File: src/rtl/req_dir_seq.sv
// Request/direction sequencer: deframes receiver bytes, recognises a marker-headed
// frame, and runs timed set/clear sequences on the direction and address-enable lines.
module req_dir_seq #(
  parameter int DATA_W    = 8,
  parameter int MARKER    = 66,
  parameter int FRAME_LEN = 8,
  parameter int CNT_W     = 12,
  parameter int T_RX      = 1000,
  parameter int T_TX      = 500,
  parameter int T_ADDR    = 500,
  parameter int T_CLR_TX  = 1000,
  parameter int T_CLR_RX  = 500,
  parameter int T_BYTE_TO = 4000
) (
  input  logic              clk,
  input  logic              rst_n,
  input  logic [DATA_W-1:0] from_mfk,
  input  logic              rx_valid,
  input  logic              rstClr,
  output logic              dir_RX,
  output logic              dir_TX,
  output logic              addr_ena,
  output logic              frame_ok,
  output logic              frame_err,
  output logic              drop,
  output logic              busy
);

  // state  | meaning
  // R_HUNT | waiting for a marker byte
  // R_COLL | collecting frame bytes, inter-byte timeout armed
  // S_IDLE | sequencer waiting for a frame
  // S_RX   | RX window before dir_RX rises
  // S_TX   | delay before dir_TX and addr_ena rise
  // S_ADDR | addr_ena window
  // C_TX   | clear delay before dir_TX falls
  // C_RX   | clear delay before dir_RX falls
  typedef enum logic {R_HUNT, R_COLL} rx_state_t;
  typedef enum logic [2:0] {S_IDLE, S_RX, S_TX, S_ADDR, C_TX, C_RX} seq_state_t;

  localparam logic [DATA_W-1:0] MARK     = DATA_W'(MARKER);
  localparam logic [3:0]        IDX_LAST = 4'(FRAME_LEN - 1);
  localparam logic [CNT_W-1:0]  RX_LAST  = CNT_W'(T_RX - 1);
  localparam logic [CNT_W-1:0]  TX_LAST  = CNT_W'(T_TX - 1);
  localparam logic [CNT_W-1:0]  AD_LAST  = CNT_W'(T_ADDR - 1);
  localparam logic [CNT_W-1:0]  CTX_LAST = CNT_W'(T_CLR_TX - 1);
  localparam logic [CNT_W-1:0]  CRX_LAST = CNT_W'(T_CLR_RX - 1);
  localparam logic [CNT_W-1:0]  TO_LAST  = CNT_W'(T_BYTE_TO - 1);
  localparam bit                TO_EN    = (T_BYTE_TO != 0);

  rx_state_t        rx_st;
  seq_state_t       seq_st;
  logic             rx_valid_q, rst_clr_q;
  logic             strb, clr_edge;
  logic [3:0]       idx;
  logic [CNT_W-1:0] to_cnt, ph_cnt;

  assign strb     = rx_valid_q & ~rx_valid;
  assign clr_edge = rst_clr_q & ~rstClr;
  assign busy     = (seq_st != S_IDLE);

  always_ff @(posedge clk) begin
    if (!rst_n) begin
      rx_valid_q <= 1'b0;
      rx_st      <= R_HUNT;
      idx        <= '0;
      to_cnt     <= '0;
      frame_ok   <= 1'b0;
      frame_err  <= 1'b0;
    end else begin
      rx_valid_q <= rx_valid;
      frame_ok   <= 1'b0;
      frame_err  <= 1'b0;
      if (rx_st == R_HUNT) begin
        to_cnt <= '0;
        if (strb && from_mfk == MARK) begin
          rx_st <= R_COLL;
          idx   <= 4'd1;
        end
      end else if (strb) begin
        // a marker byte while collecting is plain data
        to_cnt <= '0;
        if (idx == IDX_LAST) begin
          frame_ok <= 1'b1;
          rx_st    <= R_HUNT;
          idx      <= '0;
        end else begin
          idx <= idx + 4'd1;
        end
      end else if (TO_EN && to_cnt == TO_LAST) begin
        frame_err <= 1'b1;
        rx_st     <= R_HUNT;
        idx       <= '0;
        to_cnt    <= '0;
      end else begin
        to_cnt <= to_cnt + CNT_W'(1);
      end
    end
  end

  always_ff @(posedge clk) begin
    if (!rst_n) begin
      rst_clr_q <= 1'b0;
      seq_st    <= S_IDLE;
      ph_cnt    <= '0;
      dir_RX    <= 1'b0;
      dir_TX    <= 1'b0;
      addr_ena  <= 1'b0;
      drop      <= 1'b0;
    end else begin
      rst_clr_q <= rstClr;
      drop      <= frame_ok && (seq_st != S_IDLE || clr_edge);
      if (clr_edge) begin
        // clear aborts anything in flight; direction lines are left as they are
        seq_st   <= C_TX;
        ph_cnt   <= '0;
        addr_ena <= 1'b0;
      end else begin
        case (seq_st)
          S_IDLE: begin
            ph_cnt <= '0;
            if (frame_ok) seq_st <= S_RX;
          end
          S_RX:
            if (ph_cnt == RX_LAST) begin
              seq_st <= S_TX;
              ph_cnt <= '0;
              dir_RX <= 1'b1;
            end else ph_cnt <= ph_cnt + CNT_W'(1);
          S_TX:
            if (ph_cnt == TX_LAST) begin
              seq_st   <= S_ADDR;
              ph_cnt   <= '0;
              dir_TX   <= 1'b1;
              addr_ena <= 1'b1;
            end else ph_cnt <= ph_cnt + CNT_W'(1);
          S_ADDR:
            if (ph_cnt == AD_LAST) begin
              seq_st   <= S_IDLE;
              ph_cnt   <= '0;
              addr_ena <= 1'b0;
            end else ph_cnt <= ph_cnt + CNT_W'(1);
          C_TX:
            if (ph_cnt == CTX_LAST) begin
              seq_st <= C_RX;
              ph_cnt <= '0;
              dir_TX <= 1'b0;
            end else ph_cnt <= ph_cnt + CNT_W'(1);
          C_RX:
            if (ph_cnt == CRX_LAST) begin
              seq_st <= S_IDLE;
              ph_cnt <= '0;
              dir_RX <= 1'b0;
            end else ph_cnt <= ph_cnt + CNT_W'(1);
          default: begin
            seq_st <= S_IDLE;
            ph_cnt <= '0;
          end
        endcase
      end
    end
  end

endmodule

File: config.mk
export PLATFORM = asap7
export DESIGN_NAME = req_dir_seq
export DESIGN_NICKNAME = d
export VERILOG_FILES = /design/src/rtl/req_dir_seq.sv
export SDC_FILE = /design/constraint.sdc
export NUM_CORES = 1
export LEC_CHECK = 0
export ABC_AREA = 1
export BUFFER_PORTS_ARGS = -buffer_cell BUFx4_ASAP7_75t_R
export CAP_MARGIN = 20
export CORE_AREA = 1.2 1.2 11.4 8.6
export CORNER = BC
export DETAILED_ROUTE_END_ITERATION = 8
export DIE_AREA = 0 0 12.6 9.8
export PLACE_DENSITY_LB_ADDON = 0.2
export SYNTH_ARGS = -nofsm -noshare
export SYNTH_HDL_FRONTEND = slang
export SYNTH_SLANG_ARGS = --single-unit
File: constraint.sdc
# times in ps, capacitances in fF
create_clock -name clk -period 340 [get_ports clk]
set_input_delay 34 -clock clk [delete_from_list [all_inputs] [get_ports clk]]
set_output_delay 34 -clock clk [all_outputs]
set_load 3 [all_outputs]
### Yosys cells after proc, flatten, opt, wreduce, memory -nomap -nowiden

Index checks and enable logic that the tools add are counted.

* $add $sub $neg: 3
* eq/ne operators: 23
* muxes and demuxes: 29
* bitwise operators: 7
* reductions and logical operators: 22

Operators by type and width (count)
* $add A12 B1 Y12 const B: 2
* $mux W12: 2
* $pmux W12 S2: 1
* $mux W4: 5
* $mux W3: 6
* $pmux W3 S5: 1
* $eq A12 B10 Y1 const B: 1
* $eq A12 B12 Y1 const B: 1
* $eq A12 B9 Y1 const B: 1
* $ne A2 B2 Y1 const B: 6
* $ne A3 B3 Y1 const B: 4
* $mux W1: 11
* $reduce_and A5 Y1: 2
* $eq A8 B7 Y1 const B: 1
* $reduce_and A4 Y1: 2
* $reduce_bool A2 Y1: 4
* $eq A3 B2 Y1 const B: 2
* $eq A3 B3 Y1 const B: 2
* $ne A3 B1 Y1 const B: 2
* $pmux W1 S2: 3
* $reduce_and A3 Y1: 2
* $reduce_or A2 Y1: 3
* $reduce_or A3 Y1: 2
* $not A1 Y1: 5
* 11 further kinds: 13

* register bits after elaboration: 40
* input bits: 12
* output and inout port bits: 7
* word-level logic and storage cells: 98

### Logic depth before layout (Yosys ltp)

Gate-level depths: netlist of the first run.

* depth after elaboration: 5
* gate-level depth with buffers: 10
* gate-level depth less buffers: 9

### Worst setup path before layout of the first run

Ideal clock, no wire load.

* kind: register -> register
* start point: register to_cnt[0]
* end point: register to_cnt[8]
* library setup time: 15.2 ps
* arrival time: 175.7 ps
* data required time: 324.8 ps
* setup slack: 149.1 ps
* cell stages (with the launch flop): 9
* buffers on the path: 1
* period minus slack after synthesis: 190.9 ps
* path through: DFFHQNx1 -> NOR2x2 -> NAND2x2 -> NOR2x2 -> NAND2x2 -> OAI21x1 -> NOR2x2 -> BUFx6f -> AND3x2

* longest elaborated chain between the ends: 2
* elaborated cells on any way between the ends: 3
* those cells by class: add/sub: 1; eq/ne: 1; reduce/logical: 1

Ends and longest elaborated chain
* from (decl): RTL line 56 `logic [CNT_W-1:0] to_cnt, ph_cnt;`
* from (signal assigned): RTL line 96 `to_cnt <= to_cnt + CNT_W'(1);`
* parallel branches: the longest is 2 deep, another holds $add A12 B1 Y12

Several ways; the timed one is not identified.
A chain may end at the register's enable or synchronous reset.

### Worst setup path in the final report of the first run

* start point: register ph_cnt[4]
* end point: register ph_cnt[2]

* longest elaborated chain between the ends: 3
* elaborated cells on any way between the ends: 5
* those cells by class: eq/ne: 2; mux: 3

Ends and longest elaborated chain
* from (decl): RTL line 56
* from (signal assigned): RTL line 129 `end else ph_cnt <= ph_cnt + CNT_W'(1);`
* from (signal assigned): RTL line 136 `end else ph_cnt <= ph_cnt + CNT_W'(1);`
* from (signal assigned): RTL line 142 `end else ph_cnt <= ph_cnt + CNT_W'(1);`
* $eq A12 B10 Y1 or $eq A12 B9 Y1 (tied branches)
* $mux W12, on equally long branches
* $pmux W12 S2 (*): RTL line 119 `case (seq_st)`

Every way passes the cells marked *; elsewhere a longest branch is shown, timed or not.

==> out/results.ini, run 1 <==
[run_status]
run_status=complete, no violations

[yosys]
synth_top_area_share=0.3456
syn_inst=272
synth.cell_area_um2=33.75
synth.distinct_cells=28
avgSynthCellArea_um2=0.1241
synth.largest_area_cell=DFFHQNx1
syn_nets=284
synth-seq-area-share=0.3456
synth_area_leaders=DFFHQNx1 (35%), NOR2x1 (9.1%), NAND2x1 (7.0%)
synth_warnings=1
ys_ff_latch=40

[clock_network]
cts.clk_slew.worst_paths_ps=27
htree_levels=2
ctsHoldBuffers=0
clock_tree.buffer_depth=2
numCtsBuffers=5
cts_tree=done
cts.sinks=40
postCtsSetupRepairBufs=0
clkLatencyLatePin_ps=40
cts_resized=0
cts_root_buf=BUFx2

[routing]
m2Wirelength_um=249
drt_iter0_markers=34
dr_wl_m3_um=198
wl_per_cell_um=1.405
drtAntennaViolNets=0
wl_um=486
drc_errors=0
routed_via_density=6.035
vias=2088
routed.top_layer=M5
wl_m4_um=23
drt-pass1-iter-count=2

[power_and_ir_drop]
leakagePower_nw=22.27
p_per_area_nw_per_um2=10540
finalPower_mw=0.3925
vdd_drop_max_v=0.004653

[worst_setup_path]
endpoint_kind=flip-flop
cp_cell_sequence=NOR2x2, NAND2x2, NOR2x1, AOI21x1, NOR2x2, INVx2, OAI21x1, NOR2x1
arrival_ps=238
startpoint=ph_cnt[4]
crit_type=reg2reg
r2r_start=ph_cnt[4]
crit_required_ps=366
start_kind=flip-flop
slowest_stage=DFFHQNx1
critPathMaxStageDelay_ps=56
cp.buffers_inverters=1
critPathMaxFanout=10
critical-path-top-delay-family=simple AND/OR/NAND/NOR gates

[die]
ios=19
start_util=0.4736
die_height_um=9.800
core_um2=71.27
dieArea_um2=123.5
die_w_um=12.60
rows=26

[final_layout]
n_antenna_cell=0
multi_input_area_um2=19.27
layout.nets=305
ff_latch_area_um2=11.66
drive_above_1_share=0.2619
final_core_util=0.5227
fin_area_um2=37.25
area_growth_pct=10.37
nFillCells=374

[timing]
period_share=0.6228
final_hold_viol_count=0
max_freq_mhz=4723
rsz0062_at_grt=no
period_minus_slack_ps=211.8
setup-violations-final=0
fin_skew_ps=4.240
drv_slew=0
max_slew.worst_pin.slew_ps=88.18
relSlewSlack=0.7244
setup_tns_ps=0

[placed_design]
routabilityCongestion=0.5793
port_buffers=18
hpwl_um=382.9
place_area_um2=36.63

[global_route]
grt_max_degree=12
track_usage=0.05041
first_global_vias=1887
overflow=0
grt_pass1_wl_um=847

[flow_run]
drv_cap=0

[worst_hold_path]
min_from=rx_valid
hold_path.class=in2reg

-- path summary, 6_finish.rpt --
kind | endpoint | slack, ps | cells after the start
worst min register to register | dir_TX | 37 | 1
worst max-delay path | ph_cnt[2] | 128 | 8
worst min-delay path | rx_valid_q | 12 | 2
worst max register to register | ph_cnt[2] | 128 | 8
-- metal layers --
layer	track usage	vias up
M1	-	898
M2	0.1313	1111
M3	0.08401	62
M4	0.01613	17
M5	0.01491	0
M6	0	0
M7	0	-
-- power breakdown --
group          internal (mW)  switching [mW]  leakage (nW)
Sequential             0.186         0.00720          6.58
Combinational         0.0443          0.0629          15.3
Clock                 0.0344          0.0576         0.391
Total                  0.265           0.128          22.3
-- flip-flops by register name (all words and copies together) (netlist names) --
register / count
ph_cnt: 12
to_cnt: 12
seq_st: 3
frame_ok: 1
rx_st: 1
drop: 1
rst_clr_q: 1
addr_ena: 1
frame_err: 1
rx_valid_q: 1
dir_TX: 1
idx: 4
dir_RX: 1
-- worst reg2reg max path, stage delays in order (launching register included) --
cell and delay, ps:
DFFHQNx1 56, NOR2x2 23, NAND2x2 16, NOR2x1 15
AOI21x1 14, NOR2x2 15, INVx2 11, OAI21x1 34
NOR2x1 16
-- area by class of cell --
class / count / share of cell area
clock buffer: 8 / 0.01683
tap: 52 / 0.04070
timing repair buffer: 18 / 0.04932
sequential: 40 / 0.3131
multi-input combinational: 178 / 0.5174
inverter: 50 / 0.06262
-- cell families after synthesis --
kind of cell	synth area share
AND/OR/NAND/NOR	0.3901
buffers and inverters	0.08337
AO/OA/AOI/OAI	0.1430
flip-flops	0.3456
XOR/XNOR	0.03801
-- cells in the final DEF (no fill, tap or decap), types with 6 or more instances in the layout --
master,netlist,final
OAI21x1,10,10
NOR2x1,35,35
XOR2x2,6,6
BUFx2,1,7
AO21x1,11,11
AND2x2,12,12
OA21x2,7,7
AND3x1,10,10
NAND2x1,27,27
NOR2x2,7,7
NAND3x1,8,8
INVx1,46,46
BUFx4,0,18
DFFHQNx1,40,40
NOR3x1,6,6
AOI21x1,15,15
-- cell usage after synthesis, drive strengths merged --
library cell,instances
AND3,17
DFFHQN,40
NOR2,42
AOI21,15
OR4,4
OA21,7
NAND2,30
OR2,1
NAND3,8
AND2,12
AND4,4
AO21,11
OR3,1
NOR3,6
BUF,4
XOR2,6
XNOR2,2
INV,50
OA211,2
OAI21,10
-- through the flow --
stage	cells	hold WS (ps)	setup slack (ps)
global route	346	9.313	119.0
CTS	346	10.70	129.6
detailed placement	338	37.00	128.7
floorplan	272	35.14	149.1
global placement	338	36.21	131.9
finish	346	12.24	128.2
No activity file was read; power rests on OpenSTA's default activity.
==> run 2, diff against run 1 <==
--- a/config.mk
+++ b/config.mk
@@ -5,13 +5,13 @@
 export SDC_FILE = /design/constraint.sdc
 export NUM_CORES = 1
 export LEC_CHECK = 0
-export ABC_AREA = 1
+export ABC_AREA = 0
 export BUFFER_PORTS_ARGS = -buffer_cell BUFx4_ASAP7_75t_R
 export CAP_MARGIN = 20
-export CORE_AREA = 1.2 1.2 11.4 8.6
+export CORE_AREA = 1.2 1.2 10.4 7.9
 export CORNER = BC
 export DETAILED_ROUTE_END_ITERATION = 8
-export DIE_AREA = 0 0 12.6 9.8
+export DIE_AREA = 0 0 11.6 9.1
 export PLACE_DENSITY_LB_ADDON = 0.2
 export SYNTH_ARGS = -nofsm -noshare
 export SYNTH_HDL_FRONTEND = slang
==> constraint.sdc (replaced) <==
# times in ps, capacitances in fF
create_clock -name clk -period 190 [get_ports clk]
set_input_delay 19 -clock clk [delete_from_list [all_inputs] [get_ports clk]]
set_output_delay 19 -clock clk [all_outputs]
set_load 3 [all_outputs]
==> run 2 against run 1 <==
  * Power rose by 57%
  * Fmax up 11%
  * Critical path depth is 1 lower
  * Critical endpoint is now ph_cnt[3]
  * Sequential power increased by 67%
  * Global-route usage is 0.56 points higher
  * Hold slack worse by 7.8 ps
  * Routed wire length shrank 5.3%
  * Non-clock buffer count up 40
  * The run now ends with negative setup slack unresolved
  * Count of clock-buffer cells in the layout is the same
  * Cell count is 7.2% lower
==> out/results.ini, run 2 <==
[power_and_ir_drop]
finalPower_mw=0.6153  ; was 0.3925 mW
vdd_drop_max_v=0.006519  ; was 0.004653 V
p_per_area_nw_per_um2=17470  ; was 10540 nW/um^2
leakagePower_nw=25.76  ; was 22.27 nW

[flow_run]
drv_cap=0  ; unchanged

[yosys]
synth_top_area_share=0.4204  ; was 0.3456
yosys-top-cells-count=DFFHQNx1 (40), NAND2x1 (24), INVx1 (22), AND3x1 (20), AND2x2 (17)  ; was INVx1 (46), DFFHQNx1 (40), NOR2x1 (35), NAND2x1 (27), AOI21x1 (15)
synth_warnings=1  ; unchanged
synth_area_leaders=DFFHQNx1 (42%), NAND2x1 (7.6%), AND3x1 (6.3%)  ; was DFFHQNx1 (35%), NOR2x1 (9.1%), NAND2x1 (7.0%)
synth_most_common_cell=DFFHQNx1  ; was INVx1
syn_inst=213  ; was 272
synth_ff_type=DFFHQNx1  ; unchanged
synth.largest_area_cell=DFFHQNx1  ; unchanged
ys_ff_latch=40  ; unchanged
syn_nets=225  ; was 284
async_flop_share=0  ; unchanged
synth.cell_area_um2=27.75  ; was 33.75 um^2
synth-seq-area-share=0.4204  ; was 0.3456
avgSynthCellArea_um2=0.1303  ; was 0.1241 um^2
synth.distinct_cells=30  ; was 28

[final_layout]
layout.nets=284  ; was 305
top_regs=ph_cnt x12, to_cnt x12, idx x4  ; unchanged
nFillCells=313  ; was 374
final_core_util=0.5954  ; was 0.5227
drive_above_1_share=0.4396  ; was 0.2619
layout_commonest_cell=DFFHQNx1  ; was INVx1
n_antenna_cell=0  ; unchanged
area_growth_pct=26.90  ; was 10.37%
fin_area_um2=35.21  ; was 37.25 um^2
mostFrequentLayoutCells=DFFHQNx1 (38), BUFx3 (36), NAND2x1 (23), INVx1 (22), AND3x1 (19)  ; was INVx1 (46), DFFHQNx1 (40), NOR2x1 (35), NAND2x1 (27), BUFx4 (18)

[clock_network]
htree_levels=2  ; unchanged
cts_root_buf=BUFx2  ; unchanged
cts.clk_slew.worst_paths_ps=27  ; about the same
cts_tree=done  ; unchanged
clkLatencyLatePin_ps=39  ; was 40 ps
cts.sinks=40  ; unchanged
clock_tree.buffer_depth=2  ; unchanged
numCtsBuffers=5  ; unchanged

[worst_setup_path]
start_kind=flip-flop  ; unchanged
critPathMaxFanout=12  ; was 10
crit_required_ps=221  ; was 366 ps
endpoint_kind=flip-flop  ; unchanged
arrival_ps=222  ; was 238 ps
crit_type=reg2reg  ; unchanged

[global_route]
overflow=0  ; unchanged
grt_max_degree=17  ; was 12
first_global_vias=1823  ; was 1887
track_usage=0.05602  ; was 0.05041
grt_pass1_wl_um=772  ; was 847 um

[routing]
drt_iter0_markers=39  ; was 34
wl_um=460  ; was 486 um
drt-pass1-iter-count=4  ; was 2
vias=1925  ; was 2088
drc_errors=0  ; unchanged
drtAntennaViolNets=0  ; unchanged
routed_via_density=5.997  ; was 6.035
wl_per_cell_um=1.433  ; was 1.405 um

[placed_design]
routabilityCongestion=0.5482  ; was 0.5793
place_area_um2=33.52  ; was 36.63 um^2
port_buffers=18  ; unchanged
post-place-ws_ps=-11.72  ; was 128.7 ps
hpwl_um=354.2  ; was 382.9 um

[timing]
setup-violations-final=3  ; was 0
hold_ws_ps=4.436  ; was 12.24 ps
max_freq_mhz=5237  ; was 4723 MHz
relSlewSlack=0.8705  ; was 0.7244
drv_slew=0  ; unchanged
fin_skew_ps=3.287  ; was 4.240 ps
period_share=1.005  ; was 0.6228
setup_ws_ps=-0.9438  ; was 128.2 ps
period_minus_slack_ps=190.9  ; was 211.8 ps
rsz0062_at_grt=yes  ; was no
max_slew.worst_pin.slew_ps=41.43  ; was 88.18 ps
final_hold_viol_count=0  ; unchanged

[die]
ios=19  ; unchanged
core_um2=59.14  ; was 71.27 um^2
die_w_um=11.60  ; was 12.60 um
die_height_um=9.100  ; was 9.800 um
rows=24  ; was 26
start_util=0.4692  ; was 0.4736
dieArea_um2=105.6  ; was 123.5 um^2

[run_status]
violations=negative setup slack
run_status=complete, but fails checks  ; was complete, no violations

[worst_hold_path]
hold_path.class=in2reg  ; unchanged

run 2: final timing paths:
| path | from | endpoint | slack, ps | cells after the start |
|---|---|---|---|---|
| min reg2reg | idx[3] | frame_ok | 43 | 1 |
| max | ph_cnt[8] | ph_cnt[3] | -0.9 | 7 |
| max reg2reg | ph_cnt[8] | ph_cnt[3] | -0.9 | 7 |
| min | rst_n | idx[2] | 4 | 2 |
run 2: cell type report:
class / count / area [um^2] / share of cell area
multi-input cells: 145 / 14.78 / 0.4199
repair buffers: 58 / 5.424 / 0.1540
clock buffers: 8 / 0.9477 / 0.02692
well taps: 48 / 1.400 / 0.03975
flip-flops and latches: 40 / 11.69 / 0.3321
inverters: 22 / 0.9623 / 0.02733
run 2: kinds of logic after synthesis:
kind of cell           synth area share
AO/OA/AOI/OAI                    0.1077
XOR/XNOR                        0.03521
flip-flops                       0.4204
buffers and inverters           0.05360
AND/OR/NAND/NOR                  0.3831
run 2: routing by layer:
layer / track usage / vias up / routed length, um
M4: 0.01536 / 13 / 25
M3: 0.09840 / 62 / 190
M5: 0.01690 / 0 / 17
M1: - / 841 / -
M6: 0 / 0 / 0
M2: 0.1418 / 1009 / 226
M7: 0 / - / 0
run 2: repair_timing:
item | CTS | global route
resized for setup | 1 | 1
setup buffers | 5 | 1
hold buffers | 2 | 0
pin swaps | 8 | 10
setup endpoints to repair | 16 | 18
endpoints found under the hold margin | 2 | 0
run 2: critical path, stage by stage (launching register included):
cell	delay (ps)
DFFHQNx1	45
NOR3x1	17
AND5x2	24
NAND2x2	13
AO32x1	19
AND4x1	24
BUFx6f	16
AND3x1	20
run 2: where the power goes:
part / total [mW] / internal [mW] / switching (mW)
clock: 0.224 / 0.119 / 0.104
combinational: 0.0695 / 0.0370 / 0.0325
sequential: 0.322 / 0.320 / 0.00224
total: 0.615 / 0.476 / 0.139
run 2: metrics by stage:
step / cells / TNS [ps]
floorplan: 213 / -82.56
global placement: 305 / -56.83
detailed placement: 305 / -99.11
CTS: 320 / 0
global route: 321 / -34.98
finish: 321 / -2.581
==> run 3, diff against run 2 <==
--- a/config.mk
+++ b/config.mk
@@ -12,6 +12,7 @@
 export CORNER = BC
 export DETAILED_ROUTE_END_ITERATION = 8
 export DIE_AREA = 0 0 11.6 9.1
+export HOLD_SLACK_MARGIN = 10.0
 export PLACE_DENSITY_LB_ADDON = 0.2
 export SYNTH_ARGS = -nofsm -noshare
 export SYNTH_HDL_FRONTEND = slang
==> run 3 against run 2 <==
  * The run still ends with negative setup slack unresolved
  * First-iteration DRC count is 5.1% lower
  * Register-to-register slack barely moved
  * Power is 0.44% higher
  * Combinational power is 3.2% higher
  * Critical endpoint unchanged
  * Clock skew is 0.22 ps higher
  * Utilization up 0.62 points
  * Flip-flop and latch count did not move
  * Cell count increased by 1.6%
==> out/results.ini, run 3 (same netlist as run 2, synthesis figures left out) <==
[power_and_ir_drop]
comb_power_share=0.116  ; was 0.113
switching_share=0.2266  ; was 0.2260
switchingPower_mw=0.1400  ; was 0.1391 mW
vdd_drop_max_v=0.006513  ; was 0.006519 V
p_int_mw=0.4779  ; was 0.4762 mW
seqPwrFrac=0.521  ; was 0.524
leakagePower_nw=25.98  ; was 25.76 nW
clock_power_share=0.363  ; was 0.364
p_per_area_nw_per_um2=17370  ; was 17470 nW/um^2

[final_layout]
n_antenna_cell=0  ; unchanged
top_regs=ph_cnt x12, to_cnt x12, idx x4  ; unchanged
nFillCells=314  ; was 313
layout.nets=289  ; was 284
ff_latch_area_um2=11.69  ; unchanged
mostFrequentLayoutCells=DFFHQNx1 (38), BUFx3 (36), NAND2x1 (23), INVx1 (22), AND3x1 (19)  ; unchanged
multi_input_area_um2=14.78  ; unchanged
final_core_util=0.6016  ; was 0.5954
layout_commonest_cell=DFFHQNx1  ; unchanged
drive_above_1_share=0.4496  ; was 0.4396
area_growth_pct=28.22  ; was 26.90%
instances_no_fill=326  ; was 321

[placed_design]
port_buffers=18  ; unchanged
place_inst=305  ; unchanged
hpwl_um=354.2  ; unchanged
routabilityCongestion=0.5482  ; unchanged

[routing]
wl_um=463  ; was 460 um
drt-pass1-iter-count=4  ; unchanged
routed_via_density=5.963  ; was 5.997
drt_iter0_markers=37  ; was 39
drtAntennaViolNets=0  ; unchanged
drc_errors=0  ; unchanged
vias=1944  ; was 1925
wl_per_cell_um=1.420  ; was 1.433 um

[worst_setup_path]
reg2regPathDepth=7  ; unchanged
r2r_start=ph_cnt[8]  ; unchanged
arrival_ps=222  ; about the same
start_kind=flip-flop  ; unchanged
crit_type=reg2reg  ; unchanged
startpoint=ph_cnt[8]  ; unchanged
critPathMaxFanout=12  ; unchanged
r2r-end=ph_cnt[3]  ; unchanged
crit_required_ps=221  ; about the same
endpoint_kind=flip-flop  ; unchanged
rrSetupSlack_ps=-1  ; was -0.9 ps

[die]
core_um2=59.14  ; unchanged
ios=19  ; unchanged
dieArea_um2=105.6  ; unchanged
rows=24  ; unchanged
die_w_um=11.60  ; unchanged
start_util=0.4692  ; unchanged
die_height_um=9.100  ; unchanged

[timing]
setup_ws_ps=-0.9529  ; was -0.9438 ps
fin_skew_ps=3.510  ; was 3.287 ps
period_minus_slack_ps=191.0  ; was 190.9 ps
period_share=1.005  ; about the same
relSlewSlack=0.8703  ; was 0.8705
drv_slew=0  ; unchanged
setup-violations-final=3  ; unchanged
max_freq_mhz=5237  ; about the same
setup_tns_ps=-2.608  ; was -2.581 ps
hold_ws_ps=16.22  ; was 4.436 ps
rsz0062_at_grt=yes  ; unchanged
max_slew.worst_pin.slew_ps=41.50  ; was 41.43 ps
final_hold_viol_count=0  ; unchanged

[flow_run]
drv_cap=0  ; unchanged

[clock_network]
cts.sinks=40  ; unchanged
cts_tree=done  ; unchanged
cts.clk_slew.worst_paths_ps=27  ; about the same
clock_tree.buffer_depth=2  ; unchanged
numCtsBuffers=5  ; unchanged
htree_levels=2  ; unchanged
cts_root_buf=BUFx2  ; unchanged
clkLatencyLatePin_ps=39  ; about the same

[global_route]
track_usage=0.05650  ; was 0.05602
overflow=0  ; unchanged
first_global_vias=1837  ; was 1823
grt_pass1_wl_um=778  ; was 772 um
grt_max_degree=17  ; unchanged

[worst_hold_path]
hold_path.class=in2reg  ; unchanged
whs_endpoint=idx[2]  ; unchanged
min_from=rst_n  ; unchanged
whs_path_depth=3  ; was 2

[run_status]
run_status=complete, but fails checks  ; unchanged
violations=negative setup slack  ; unchanged

-- run 3: layout make-up --
| type | instances | share of cell area |
|---|---|---|
| multi-input combinational | 145 | 0.4156 |
| timing repair buffer | 63 | 0.1627 |
| clock buffer | 8 | 0.02664 |
| sequential | 40 | 0.3287 |
| inverter | 22 | 0.02705 |
| tap | 48 | 0.03934 |
-- run 3: worst max-delay path, stage by stage, from the launching register on --
cell and delay [ps]:
DFFHQNx1 45, NOR3x1 17, AND5x2 24, NAND2x2 13, AO32x1 19, AND4x1 24
BUFx6f 16, AND3x1 20
-- run 3: power by group through the flow --
stage	Sequential (mW)	Clock (mW)	Combinational [mW]
3_3_place_gp	0.335	0	0.0684
2_1_floorplan	0.335	0	0.0461
4_1_cts	0.322	0.226	0.0718
5_1_grt	0.323	0.234	0.0754
3_5_place_dp	0.335	0	0.0684
6_report	0.322	0.224	0.0717
-- run 3: repair_timing --
action                                  in CTS  in global routing
gates resized for setup                      1                  1
setup buffers                                5                  1
endpoints found under the setup margin      16                 18
pin swaps                                    8                 10
hold buffers                                 7                  0
hold endpoints to repair                     8                  0
-- run 3: worst max path at each step --
stage,cells past startpoint,slack [ps],to
4_1_cts,7,0.4,ph_cnt[3]
3_5_place_dp,6,-12,to_cnt[10]
6_report,7,-1,ph_cnt[3]
3_3_place_gp,6,-10,to_cnt[10]
2_1_floorplan,6,-14,to_cnt[10]
5_1_grt,7,-6,ph_cnt[2]
-- run 3: stage by stage --
step	setup slack [ps]	total power [mW]	instance area, um^2
4_1_cts	0.4372	0.6204	35.47
5_1_grt	-5.742	0.6323	35.58
2_1_floorplan	-14.31	0.3807	27.89
3_5_place_dp	-11.72	0.4034	33.52
6_report	-0.9529	0.6179	35.58
3_3_place_gp	-9.709	0.4034	33.52
-- run 3: metal layers --
metal | track usage | wire length (um)
M7 | 0 | 0
M6 | 0 | 0
M5 | 0.01690 | 17
M4 | 0.01536 | 25
M3 | 0.09963 | 193
M2 | 0.1429 | 227
